<file path="config.mk">
export PLATFORM = ihp-sg13g2
export DESIGN_NAME = mux_tree_pipe_flat
export DESIGN_NICKNAME = d
export VERILOG_FILES = /design/src/rtl/mux_tree_pipe_if.sv /design/src/rtl/mux_tree_pipe.sv /design/src/flat_wrapper.sv
export SDC_FILE = /design/constraint.sdc
export NUM_CORES = 1
export LEC_CHECK = 0
export BUFFER_PORTS_ARGS = -buffer_cell sg13g2_buf_4
export CAP_MARGIN = 40
export CORE_MARGIN = 35
export CORE_UTILIZATION = 45
export CTS_CLUSTER_SIZE = 4
export DETAILED_ROUTE_END_ITERATION = 16
export PLACE_DENSITY = 0.75
export RECOVER_POWER = 50
export SLEW_MARGIN = 20
export SYNTH_ARGS = -nofsm -noshare
export SYNTH_HDL_FRONTEND = slang
export SYNTH_SLANG_ARGS = --single-unit
</file>
<file path="constraint.sdc">
create_clock -name clk -period 1.4 [get_ports clk]
set_input_delay 0.14 -clock clk [delete_from_list [all_inputs] [get_ports clk]]
set_output_delay 0.14 -clock clk [all_outputs]
set_load 0.01 [all_outputs]
</file>
<file path="src/rtl/mux_tree_pipe_if.sv">
// -----------------------------------------------------------------------------
// mux_tree_pipe_if
// Bundle of the flow-controlled signals of mux_tree_pipe.
//
// Handshake semantics (both sides): a transfer happens on a rising clock edge
// where valid and ready are both 1. The producer holds data/select stable
// while valid is high and ready is low. Valid never depends combinationally
// on ready; ready may depend combinationally on the consumer's ready.
//
// Signals:
//   flush      master->slave  synchronous clear of in-flight tokens
//   in_data    master->slave  NUM_IN elements of ELEM_WIDTH bits
//   in_sel     master->slave  index of the element to forward
//   in_valid   master->slave  in_data/in_sel valid
//   in_ready   slave->master  pipeline can accept this cycle
//   out_data   slave->master  selected element
//   out_valid  slave->master  out_data valid
//   out_ready  master->slave  consumer accepts out_data
//   sel_err    slave->master  out-of-range select, qualified by out_valid
// -----------------------------------------------------------------------------
interface mux_tree_pipe_if #(
  parameter int NUM_IN     = 64,
  parameter int ELEM_WIDTH = 1,
  parameter int SEL_WIDTH  = 6
);
  logic                         flush;
  logic [NUM_IN*ELEM_WIDTH-1:0] in_data;
  logic [SEL_WIDTH-1:0]         in_sel;
  logic                         in_valid;
  logic                         in_ready;
  logic [ELEM_WIDTH-1:0]        out_data;
  logic                         out_valid;
  logic                         out_ready;
  logic                         sel_err;

  // Environment side: drives inputs and consumes results.
  modport master (
    output flush, in_data, in_sel, in_valid, out_ready,
    input  in_ready, out_data, out_valid, sel_err
  );

  // Mux tree side.
  modport slave (
    input  flush, in_data, in_sel, in_valid, out_ready,
    output in_ready, out_data, out_valid, sel_err
  );
endinterface

</file>
<file path="src/rtl/mux_tree_pipe.sv">
// -----------------------------------------------------------------------------
// mux_tree_pipe
// Pipelined NUM_IN:1 multiplexer tree built from registered 4:1 stages, with
// valid/ready flow control. A captured select travels through the tree with
// its data, giving one result per cycle and stalling cleanly on backpressure.
//
// Ports:
//   clk    rising-edge clock
//   rst_n  asynchronous active-low reset (clears valids and data registers)
//   bus    mux_tree_pipe_if.slave: flush, in_data, in_sel, in_valid,
//          in_ready, out_data, out_valid, out_ready, sel_err
//
// Optional feature: define MUX_TREE_PIPE_SEL_CHECK_EN to carry an
// out-of-range flag (in_sel >= NUM_IN) with each token onto sel_err.
// Without it sel_err is tied to 0; out-of-range selects return zero either way
// because the input vector is zero-padded to 4^STAGES elements.
// -----------------------------------------------------------------------------
module mux_tree_pipe #(
  parameter int NUM_IN     = 64,
  parameter int ELEM_WIDTH = 1,
  parameter int SEL_WIDTH  = 6
) (
  input  logic          clk,
  input  logic          rst_n,
  mux_tree_pipe_if.slave bus
);

  localparam int STAGES   = (SEL_WIDTH + 1) / 2;
  localparam int PAD_N    = 4 ** STAGES;
  localparam int SELW_PAD = 2 * STAGES;
  localparam int EW       = ELEM_WIDTH;

  // Zero-padded input vector and select; padding makes out-of-range selects
  // return 0 and gives odd select widths a zero top bit.
  logic [PAD_N*EW-1:0]  pad_data;
  logic [SELW_PAD-1:0]  sel_pad;

  always_comb begin
    pad_data = '0;
    pad_data[NUM_IN*EW-1:0] = bus.in_data;
    sel_pad = '0;
    sel_pad[SEL_WIDTH-1:0] = bus.in_sel;
  end

  logic [STAGES-1:0] en;
  logic [STAGES-1:0] load;
  logic [STAGES-1:0] v_q;
  logic [STAGES-1:0] v_d;
  logic [STAGES-1:0] v_src;
  logic              accept;

  // Enable chain from the output back to the input: a stage may load when it
  // is empty or when everything downstream of it will move this cycle.
  always_comb begin
    logic chain;
    en    = '0;
    chain = ~v_q[STAGES-1] | bus.out_ready;
    en[STAGES-1] = chain;
    for (int k = STAGES - 2; k >= 0; k--) begin
      chain = ~v_q[k] | chain;
      en[k] = chain;
    end
  end

  assign bus.in_ready = en[0] & ~bus.flush;
  assign accept       = bus.in_valid & bus.in_ready;
  // Flush freezes all payload registers; only the valid bits are cleared.
  assign load         = en & {STAGES{~bus.flush}};

  always_comb begin
    v_src    = '0;
    v_src[0] = accept;
    for (int k = 1; k < STAGES; k++) begin
      v_src[k] = v_q[k-1];
    end
  end

  always_comb begin
    v_d = v_q;
    for (int k = 0; k < STAGES; k++) begin
      if (bus.flush) begin
        v_d[k] = 1'b0;
      end else if (en[k]) begin
        v_d[k] = v_src[k];
      end
    end
  end

  always_ff @(posedge clk or negedge rst_n) begin
    if (!rst_n) begin
      v_q <= '0;
    end else begin
      v_q <= v_d;
    end
  end

  // Stage k keeps 4^(STAGES-1-k) elements plus the select bits still needed
  // by the stages after it.
  for (genvar k = 0; k < STAGES; k++) begin : g_stg
    localparam int CNT = 4 ** (STAGES - 1 - k);

    logic [4*CNT*EW-1:0] src_data;
    logic [1:0]          src_sel;
    logic [CNT*EW-1:0]   data_d;
    logic [CNT*EW-1:0]   data_q;

    if (k == 0) begin : g_src
      assign src_data = pad_data;
      assign src_sel  = sel_pad[1:0];
    end else begin : g_src
      assign src_data = g_stg[k-1].data_q;
      assign src_sel  = g_stg[k-1].g_rest.rest_q[1:0];
    end

    always_comb begin
      data_d = '0;
      for (int g = 0; g < CNT; g++) begin
        data_d[g*EW +: EW] = src_data[(4*g + int'(src_sel))*EW +: EW];
      end
    end

    always_ff @(posedge clk or negedge rst_n) begin
      if (!rst_n) begin
        data_q <= '0;
      end else if (load[k]) begin
        data_q <= data_d;
      end
    end

    // The last stage consumes its select bits immediately, so it stores none.
    if (k < STAGES - 1) begin : g_rest
      localparam int RW = SELW_PAD - 2 * (k + 1);
      logic [RW-1:0] rest_d;
      logic [RW-1:0] rest_q;

      if (k == 0) begin : g_rsrc
        assign rest_d = sel_pad[SELW_PAD-1:2];
      end else begin : g_rsrc
        assign rest_d = g_stg[k-1].g_rest.rest_q[RW+1:2];
      end

      always_ff @(posedge clk or negedge rst_n) begin
        if (!rst_n) begin
          rest_q <= '0;
        end else if (load[k]) begin
          rest_q <= rest_d;
        end
      end
    end
  end

  assign bus.out_data  = g_stg[STAGES-1].data_q;
  assign bus.out_valid = v_q[STAGES-1];

`ifdef MUX_TREE_PIPE_SEL_CHECK_EN
  logic [STAGES-1:0] err_q;
  logic [STAGES-1:0] err_src;

  always_comb begin
    err_src    = '0;
    err_src[0] = (32'(bus.in_sel) >= 32'(NUM_IN));
    for (int k = 1; k < STAGES; k++) begin
      err_src[k] = err_q[k-1];
    end
  end

  always_ff @(posedge clk or negedge rst_n) begin
    if (!rst_n) begin
      err_q <= '0;
    end else begin
      for (int k = 0; k < STAGES; k++) begin
        if (load[k]) begin
          err_q[k] <= err_src[k];
        end
      end
    end
  end

  assign bus.sel_err = err_q[STAGES-1];
`else
  assign bus.sel_err = 1'b0;
`endif

endmodule

</file>
<file path="src/flat_wrapper.sv">
// flat-port wrapper written by rule: the top's interface ports become plain ports
module mux_tree_pipe_flat 
#(
  parameter int NUM_IN     = 64,
  parameter int ELEM_WIDTH = 1,
  parameter int SEL_WIDTH  = 6
)
  (clk, rst_n, bus_flush, bus_in_data, bus_in_sel, bus_in_valid, bus_out_ready, bus_in_ready, bus_out_data, bus_out_valid, bus_sel_err);
  mux_tree_pipe_if #(.NUM_IN(NUM_IN), .ELEM_WIDTH(ELEM_WIDTH), .SEL_WIDTH(SEL_WIDTH)) bus_i ();
  input  logic clk;
  input  logic rst_n;
  input wire logic [$bits(bus_i.flush)-1:0] bus_flush;
  input wire logic [$bits(bus_i.in_data)-1:0] bus_in_data;
  input wire logic [$bits(bus_i.in_sel)-1:0] bus_in_sel;
  input wire logic [$bits(bus_i.in_valid)-1:0] bus_in_valid;
  input wire logic [$bits(bus_i.out_ready)-1:0] bus_out_ready;
  output wire logic [$bits(bus_i.in_ready)-1:0] bus_in_ready;
  output wire logic [$bits(bus_i.out_data)-1:0] bus_out_data;
  output wire logic [$bits(bus_i.out_valid)-1:0] bus_out_valid;
  output wire logic [$bits(bus_i.sel_err)-1:0] bus_sel_err;
  assign bus_i.flush = bus_flush;
  assign bus_i.in_data = bus_in_data;
  assign bus_i.in_sel = bus_in_sel;
  assign bus_i.in_valid = bus_in_valid;
  assign bus_i.out_ready = bus_out_ready;
  assign bus_in_ready = bus_i.in_ready;
  assign bus_out_data = bus_i.out_data;
  assign bus_out_valid = bus_i.out_valid;
  assign bus_sel_err = bus_i.sel_err;
  mux_tree_pipe #(.NUM_IN(NUM_IN), .ELEM_WIDTH(ELEM_WIDTH), .SEL_WIDTH(SEL_WIDTH)) u_core (.clk(clk), .rst_n(rst_n), .bus(bus_i));
endmodule
</file>
==> results.md, run 1 <==
- Worst-Skew Late Latency: roughly 210 ps
- Global-route wire length before repair: roughly 11000 um
- CTS clock-pin slew for the worst setup and hold paths: 40 ps
- Initial Util: 48.5%
- Register-to-Register Path Depth: 5
- Crit path kind: flop to output pin
- Seq/Total Area, Yosys: slightly below 50%
- Placed insts: between 150 and 200
- N_diodes: 0
- Io pins: 79
- Clk root buf: buf_4
- Area Overhead vs Synth: 42.0%
- Final Core Density: ~69%
- DR pass1 iterations: 3
- Fin. max-slew vios: 0
- Hold bufs inserted after CTS: 0
- Fin crit period: around 1300 ps
- Most common cell after layout, fill and taps aside: buf_4
- Row count: 20
- Worst Path Required: about 1300 ps
- Core box area: approximately 0.0061 mm^2
- Synthesized area: 0.00298 mm^2
- Pre-CTS setup slack: 202 ps
- DRT Wirelength: between 7000 and 8000 um
- Max Cap Viol: 0
- Yosys cell types: 16
- Yosys top cell area share: about half
- Initial antenna violation count: 0
- LEAKAGE: ~0.16 uW
- Slowest CP cell: o21ai_1
- Detailed placement HPWL: 6750 um
- Critical path, cell by cell: nand3b_1 -> o21ai_1 -> buf_1 -> inv_1 -> buf_4
- Max-fanout violation count: 0
- Post-route DRC: 0
- Total Nets Final: approximately 270
- Min-delay worst type: input port to flop
- TritonCTS Buffers: 9
- Share of layout cells above drive strength 1: between 40 and 50%
- F_max: approximately 780 MHz
- Worst-margin pin slew: about 260 ps
- Hold depth: 2
- Vias: 1145
- Vias in the first global route: ~1400
- CP Capture Type: output pin
- Rel. slew slack: between 80% and 90%
- Total gr overflow: 0
- Synth area leader: dfrbpq_1
- Initial DRC count: 38
- Setup TNS: 0 ps
- Die Y: about 150 um
- Commonest cells after routing, fill and taps aside: 85 x buf_4, 30 x dfrbpq_1, 27 x mux2_1
- #FFs+latches synth: 30
- Gr usage total: 4.34%
- Setup slack after layout: between 100 and 150 ps
- RePlAce Congestion: approximately 0.60
- Drt wl/cell: around 40 um
- CTS tree: built
- H-tree Lvls: 3
- Status: completed
- Routed vias/inst: about 6
- Area contributors post-synth: dfrbpq_1 49%, mux4_1 27%, mux2_1 16%, buf_8 1.6%, buf_1 0.98%
- Post-synthesis instance total: between 100 and 150
- Avg Cell Area, Syn: 29.5 um^2
- Die Area: 0.0229 mm^2
- CTS Buffer Depth: 2
- Crit share post-route: roughly nine tenths
- Port Buffer Count: 77
- Clk sinks: 30
- Die Wd: between 150 and 200 um
- Synth warnings: 1
- Largest net degree at the start of global routing: 9
- Post-route clock skew: approximately 4 ps
- Unrepaired setup endpoints after global routing: no
- Crit start category: flop
- VDD IR max: around 2.8 mV
- Setup violators final: 0
- Worst path max stage delay: around 220 ps
- Power density cells: slightly above 500 mW/mm^2
- Worst EP arrival: about 1100 ps
- Max FO, Critical Path: 5
- Final hold vios: 0
- Tap cells: 0
- Final ANT Viol Nets: 0
- Syn Nets: roughly 180
- Non-filler cells, final: 194
==> synthesized netlist by cell type, drive strengths merged <==
library cell,count
nor2,3
or2,1
o21ai,1
inv,4
dfrbpq,30
nand2,1
mux2,27
buf,8
a21oi,2
tielo,1
nor2b,1
mux4,21
nand3b,1
==> report_power, final <==
group / internal (uW) / total, uW / switching [uW]
clock network: 239 / 436 / 197
registers: 1320 / 1380 / 57.3
logic: 284 / 380 / 96.0
total: 1840 / 2190 / 351
==> worst max-delay path: cells and delay by family (launching register included) <==
family          cells  cell delay (ps)
compound gates      1              220
flops               1              210
buf+inv             3              330
simple gates        1              180
==> flip-flops by register name, summed over array words and instances, names as in the netlist <==
register	count
u_core.bus.out_data	1
u_core.v_q	3
u_core.g_stg.data_q	20
u_core.g_stg.g_rest.rest_q	6
==> layout make-up <==
type / instances / area, um^2
inverters: 4 / 21.8
multi-input cells: 58 / 1380
flip-flops and latches: 30 / 1470
fillers: 252 / 1910
tie cells: 1 / 7.26
clock inverters: 2 / 10.9
repair buffers: 90 / 1210
clock buffers: 9 / 131
==> cells by family (layout without fill, tap and decap cells) <==
kind of cell	after synthesis	in the layout	synth area share [%]
and+or+nand+nor	7	7	2.01
AOI/OAI and AO/OA	3	3	0.915
other	1	1	0.244
muxes	48	48	43.4
DFF	30	30	49.4
buffers and inverters	12	105	4.09
==> metal layers <==
layer   track usage, %  up-vias  routed length [um]  share of wire, %
Metal1               -      625                   -                 -
Metal2            8.74      520                3430                45
Metal3            8.61        0                4210                55
Metal4               0        0                   0                 0
Metal5               0        -                   0                 0
==> worst paths after layout <==
path	start	endpoint	slack (ps)
hold reg to reg	u_core.v_q[1]	u_core.v_q[2]	320
setup reg to reg	u_core.v_q[2]	u_core.g_stg[0].g_rest.rest_q[3]	170
hold / removal	bus_flush	u_core.v_q[1]	70
max in group asynchronous	rst_n	u_core.g_stg[0].data_q[9]	890
setup / recovery	u_core.v_q[2]	bus_in_ready	120
min in group asynchronous	rst_n	u_core.g_stg[0].g_rest.rest_q[3]	210
==> stage by stage <==
step	hold slack [ps]	power, uW	cell area (um^2)
global route	56.6	2260	4230
floorplan	193	1590	2980
finish	66.1	2190	4230
detailed placement	284	1770	4080
CTS	62.1	2210	4220
global placement	285	1760	4080
==> timing repair <==
| item | 4_1_cts | 5_1_grt |
|---|---|---|
| setup buffers | 0 | 2 |
| resized for setup | 0 | 0 |
| endpoints found under the setup margin | 0 | 1 |
Note: power is estimated with default switching activity, not from simulation.
==> inputs of run 2 (changes only) <==
--- a/config.mk
+++ b/config.mk
@@ -13,6 +13,7 @@
 export DETAILED_ROUTE_END_ITERATION = 16
 export PLACE_DENSITY = 0.75
 export RECOVER_POWER = 50
+export REMOVE_ABC_BUFFERS = 1
 export SLEW_MARGIN = 20
 export SYNTH_ARGS = -nofsm -noshare
 export SYNTH_HDL_FRONTEND = slang
==> run 2 against run 1 <==
  * Wire length shrank 4.6%
  * Cell count fell by 1.0%
  * Die area unchanged
  * Register-to-register slack better by 120 ps
  * First-iteration DRC count up 61%
  * Largest cell class unchanged
  * Sequential power about the same
  * Via count decreased by 4.1%
  * Global-route usage hardly changed
  * Highest routed layer is now Metal4
  * Clock power down 3%
  * Critical path type unchanged
==> results.md, run 2 (synthesized netlist as in run 1, its figures left out) <==
- DRT Wirelength: about 7300 um
- Final ANT Viol Nets: 0
- Metal4 wire len: between 10 and 15 um
- Total gr overflow: 0
- Hold bufs inserted after CTS: 0
- Initial antenna violation count: 0
- Crit share post-route: around 87%
- Power density cells: slightly above 500 mW/mm^2
- Vias: about 1100
- Global-route wire length before repair: ~11000 um
- TritonCTS Buffers: 9
- Die Y: ~150 um
- Largest net degree at the start of global routing: 9
- Port Buffer Count: just under 80
- Top reg by flops: u_core.g_stg.data_q
- Placed insts: 181
- Non-filler cells, final: 192
- CTS Buffer Depth: 2
- Share of layout cells above drive strength 1: between 40 and 50%
- Tap cells: 0
- Core box area: 0.00613 mm^2
- Die Wd: ~150 um
- Max reg flops: 20
- Detailed placement HPWL: roughly 6600 um
- CTS tree: built
- Row count: 20
- Drt wl/cell: about 38 um
- Unrepaired setup endpoints after global routing: no
- Crit start category: flop
- Status: completed
- Fin crit period: approximately 1200 ps
- H-tree Lvls: 3
- Io pins: about 80
- Die Area: between 0.02 and 0.025 mm^2
- F_max: ~820 MHz
- Max Cap Viol: 0
- Most common cell after layout, fill and taps aside: buf_4
- Area Overhead vs Synth: 41.5%
- CTS clock-pin slew for the worst setup and hold paths: ~30 ps
- Worst EP arrival: roughly 1100 ps
- Post-CTS setup buffers: 0
- Crit path kind: flop to output pin
- Max-fanout violation count: 0
- Rel. slew slack: 90.7%
- Commonest cells after routing, fill and taps aside: 85 x buf_4, 30 x dfrbpq_1, 27 x mux2_1
- Fin. max-slew vios: 0
- LEAKAGE: between 0.15 and 0.2 uW
- Worst Path Required: between 1000 and 1500 ps
- DR pass1 iterations: 2
- VDD IR max: roughly 2.8 mV
- Setup TNS: 0 ps
- Initial Util: between 40 and 50%
- N_diodes: 0
- Post-route DRC: 0
- Setup violators final: 0
- Final hold vios: 0
- CP Capture Type: output pin
- WL Metal2: roughly 3500 um
- Routed vias/inst: about 5.7
- Min-delay worst type: input port to flop
- Clk sinks: 30
- Post-route clock skew: around 1.5 ps
- Initial DRC count: about 60
- RePlAce Congestion: a little under 0.6
- Max FO, Critical Path: 7
- Gr usage total: ~4.3%
- Metal3 WL: approximately 3700 um
- Top flop regs: u_core.g_stg.data_q x20, u_core.g_stg.g_rest.rest_q x6, u_core.v_q x3
- Vias in the first global route: approximately 1400
- Worst-Skew Late Latency: 210 ps
- Cts repair resizes: 0
- Total Nets Final: approximately 270
- Clk root buf: buf_4
- Hold Slack: between 60 and 70 ps
- Number of fill cells: 270
- Worst-margin pin slew: 234 ps
run 2: cell types whose count changed in the layout (fill, tap and decap cells not counted), sizes merged:
cell	previous run	this run
buf	99	97
run 2: cell type report:
cell class	instances	area (um^2)	area share, %
multi-input combinational	58	1380	32.7
clock inverter	2	10.9	0.259
clock buffer	9	131	3.10
tie	1	7.26	0.172
sequential	30	1470	34.9
timing repair buffer	88	1190	28.3
inverter	4	21.8	0.517
run 2: worst paths after layout:
check / start / endpoint / cells after the start / slack (ps)
min reg2reg: u_core.v_q[0] / u_core.v_q[1] / 2 / 320
max reg2reg: u_core.v_q[2] / u_core.g_stg[0].data_q[14] / 4 / 290
min: bus_flush / u_core.v_q[0] / 2 / 70
max: u_core.v_q[2] / bus_in_ready / 5 / 180
max in group asynchronous: rst_n / u_core.g_stg[0].data_q[4] / 3 / 700
min in group asynchronous: rst_n / u_core.g_stg[0].data_q[3] / 1 / 210
run 2: power breakdown:
group | internal, uW | total [uW] | switching, uW
Sequential | 1320 | 1370 | 54.7
Combinational | 283 | 375 | 91.9
Clock | 238 | 423 | 184
Total | 1840 | 2170 | 331
run 2: worst max-delay path: stages, from the launching register on:
cell      delay (ps)
dfrbpq_1         200
nand3b_1         160
o21ai_1          190
buf_2            190
inv_1             50
buf_4             80
run 2: layer usage:
| metal | vias up | GRT usage, % | part of all wire, % |
|---|---|---|---|
| Metal1 | 619 | - | - |
| Metal2 | 477 | 9.37 | 48 |
| Metal3 | 2 | 8.01 | 51 |
| Metal4 | 0 | 0 | 0.16 |
| Metal5 | - | 0 | 0 |
run 2: through the flow:
stage | total power [uW] | utilization, % | cell area, um^2 | setup slack, ps
finish | 2170 | 68.7 | 4210 | 178
global placement | 1760 | 66.5 | 4080 | 301
CTS | 2190 | 68.8 | 4220 | 81.9
detailed placement | 1770 | 66.5 | 4080 | 265
global route | 2260 | 68.7 | 4210 | 44.6
floorplan | 1570 | - | 2880 | -190
==> inputs of run 3 (changes only) <==
--- a/config.mk
+++ b/config.mk
@@ -11,6 +11,7 @@
 export CORE_UTILIZATION = 45
 export CTS_CLUSTER_SIZE = 4
 export DETAILED_ROUTE_END_ITERATION = 16
+export GPL_TIMING_DRIVEN = 0
 export PLACE_DENSITY = 0.75
 export RECOVER_POWER = 50
 export REMOVE_ABC_BUFFERS = 1
==> run 3 against run 2 <==
  * Non-clock buffer count rose by 2
  * Flip-flop and latch count did not move
  * Register-to-register slack got worse by 70 ps
  * Cell count rose by 1.0%
  * Clock skew rose by 1.0 ps
  * Sequential share of layout area barely moved
  * Sequential power barely moved
  * Via count rose by 0.64%
  * Critical path depth did not move
  * Critical path type is now flop to flop
  * Largest cell class unchanged
  * Largest power group unchanged
==> results.md, run 3 (synthesized netlist as in run 1, its figures left out) <==
- Fin crit period: 1180 ps
- Post-CTS setup buffers: 0
- Max reg flops: 20
- Top sig layer: Metal4
- Clk root buf: buf_4
- Routed vias/inst: around 5.7
- Row count: 20
- Drt wl/cell: between 30 and 40 um
- Largest net degree at the start of global routing: 9
- Final Core Density: between 60 and 70%
- CTS clock-pin slew for the worst setup and hold paths: around 30 ps
- Io pins: slightly below 80
- Die Wd: around 150 um
- Setup slack after layout: around 220 ps
- Combinational fraction of design power: between 10% and 20%
- F_max: approximately 850 MHz
- Power Internal: between 1500 and 2000 uW
- NetSw: around 330 uW
- Area Overhead vs Synth: 41.6%
- Worst-margin pin slew: between 300 and 400 ps
- Clk sinks: 30
- Worst EP arrival: about 1300 ps
- Metal4 wire len: roughly 6 um
- Post-route DRC: 0
- Max Cap Viol: 0
- Gr usage total: 4.32%
- Setup violators final: 0
- Vias in the first global route: 1345
- Total Nets Final: 269
- Die Area: ~0.023 mm^2
- CTS tree: built
- Cts repair resizes: 0
- Commonest cells after routing, fill and taps aside: 83 x buf_4, 30 x dfrbpq_1, 27 x mux2_1
- Rel. slew slack: a little under nine tenths
- Initial Util: between 40% and 50%
- Tap cells: 0
- Initial antenna violation count: 0
- Status: completed
- Power density cells: 514 mW/mm^2
- DRT Wirelength: 7430 um
- Top reg by flops: u_core.g_stg.data_q
- H-tree Lvls: 3
- Switching Share: about 15%
- Clock power frac: between 10% and 20%
- Crit path kind: flop to flop
- Max FO, Critical Path: 8
- CTS Buffer Depth: 2
- Hold bufs inserted after CTS: 0
- Initial DRC count: 46
- DR pass1 iterations: 4
- Hold Slack: around 73 ps
- Die Y: 151 um
- CP Capture Type: flop
- Unrepaired setup endpoints after global routing: no
- Vias: around 1100
- Final ANT Viol Nets: 0
- Flop pwr share: between 60% and 70%
- Metal3 WL: between 3000 and 4000 um
- LEAKAGE: 0.160 uW
- N_diodes: 0
- Max-fanout violation count: 0
- Final hold vios: 0
- WL Metal2: 3680 um
- TritonCTS Buffers: 9
- Crit start category: flop
- Pre-CTS setup slack: 205 ps
- Share of layout cells above drive strength 1: 42.8%
- Detailed placement HPWL: 6690 um
- Worst-Skew Late Latency: 210 ps
- Global-route wire length before repair: 10500 um
- Post-route clock skew: ~2.5 ps
- Fin. max-slew vios: 0
- Crit share post-route: 84.0%
- Port Buffer Count: 77
- Total gr overflow: 0
- Worst Path Required: about 1500 ps
- Core box area: roughly 0.0061 mm^2
- Min-delay worst type: input port to flop
- VDD IR max: approximately 2.7 mV
- Top flop regs: u_core.g_stg.data_q x20, u_core.g_stg.g_rest.rest_q x6, u_core.v_q x3
- Most common cell after layout, fill and taps aside: buf_4
- RePlAce Congestion: approximately 0.58
## run 3: path summary, 6_finish.rpt
kind / startpoint / to / slack, ps / cells past startpoint
max in group asynchronous: rst_n / u_core.g_stg[0].data_q[8] / 530 / 4
hold / removal: bus_flush / u_core.v_q[0] / 70 / 2
setup / recovery: u_core.v_q[2] / u_core.g_stg[0].data_q[2] / 220 / 5
hold reg to reg: u_core.g_stg[0].data_q[5] / u_core.g_stg[0].data_q[5] / 320 / 1
min in group asynchronous: rst_n / u_core.g_stg[0].g_rest.rest_q[2] / 330 / 2
setup reg to reg: u_core.v_q[2] / u_core.g_stg[0].data_q[2] / 220 / 5
## run 3: stage by stage
stage | cell area, um^2 | TNS, ps | total power, uW | cells
2_1_floorplan | 2880 | -3890 | 1570 | 93
3_3_place_gp | 3990 | -11020 | 1750 | 170
3_5_place_dp | 4090 | 0 | 1770 | 183
4_1_cts | 4230 | 0 | 2200 | 194
5_1_grt | 4210 | 0 | 2240 | 194
6_report | 4210 | 0 | 2170 | 194
## run 3: layout make-up
| cell class | instances | area, um^2 |
|---|---|---|
| fillers | 263 | 1920 |
| flip-flops and latches | 30 | 1470 |
| multi-input cells | 58 | 1380 |
| repair buffers | 90 | 1200 |
| clock buffers | 9 | 131 |
| inverters | 4 | 21.8 |
| clock inverters | 2 | 10.9 |
| tie cells | 1 | 7.26 |
## run 3: critical path, cell delays in order, from the launching register on
cell      delay [ps]
dfrbpq_1         200
nand3b_1         170
o21ai_1          120
buf_1            140
buf_1            230
mux2_1           210
## run 3: metal layers
metal   vias to the layer above  global-route usage [%]
Metal1                      625                       -
Metal2                      478                    9.60
Metal3                        2                    7.85
Metal4                        0                       0
Metal5                        -                       0
## run 3: power groups by stage
stage / registers, uW / clock network [uW] / logic [uW]
6_report: 1370 / 421 / 371
5_1_grt: 1380 / 465 / 395
4_1_cts: 1380 / 433 / 385
3_5_place_dp: 1390 / 0 / 383
3_3_place_gp: 1380 / 0 / 371
2_1_floorplan: 1370 / 0 / 196
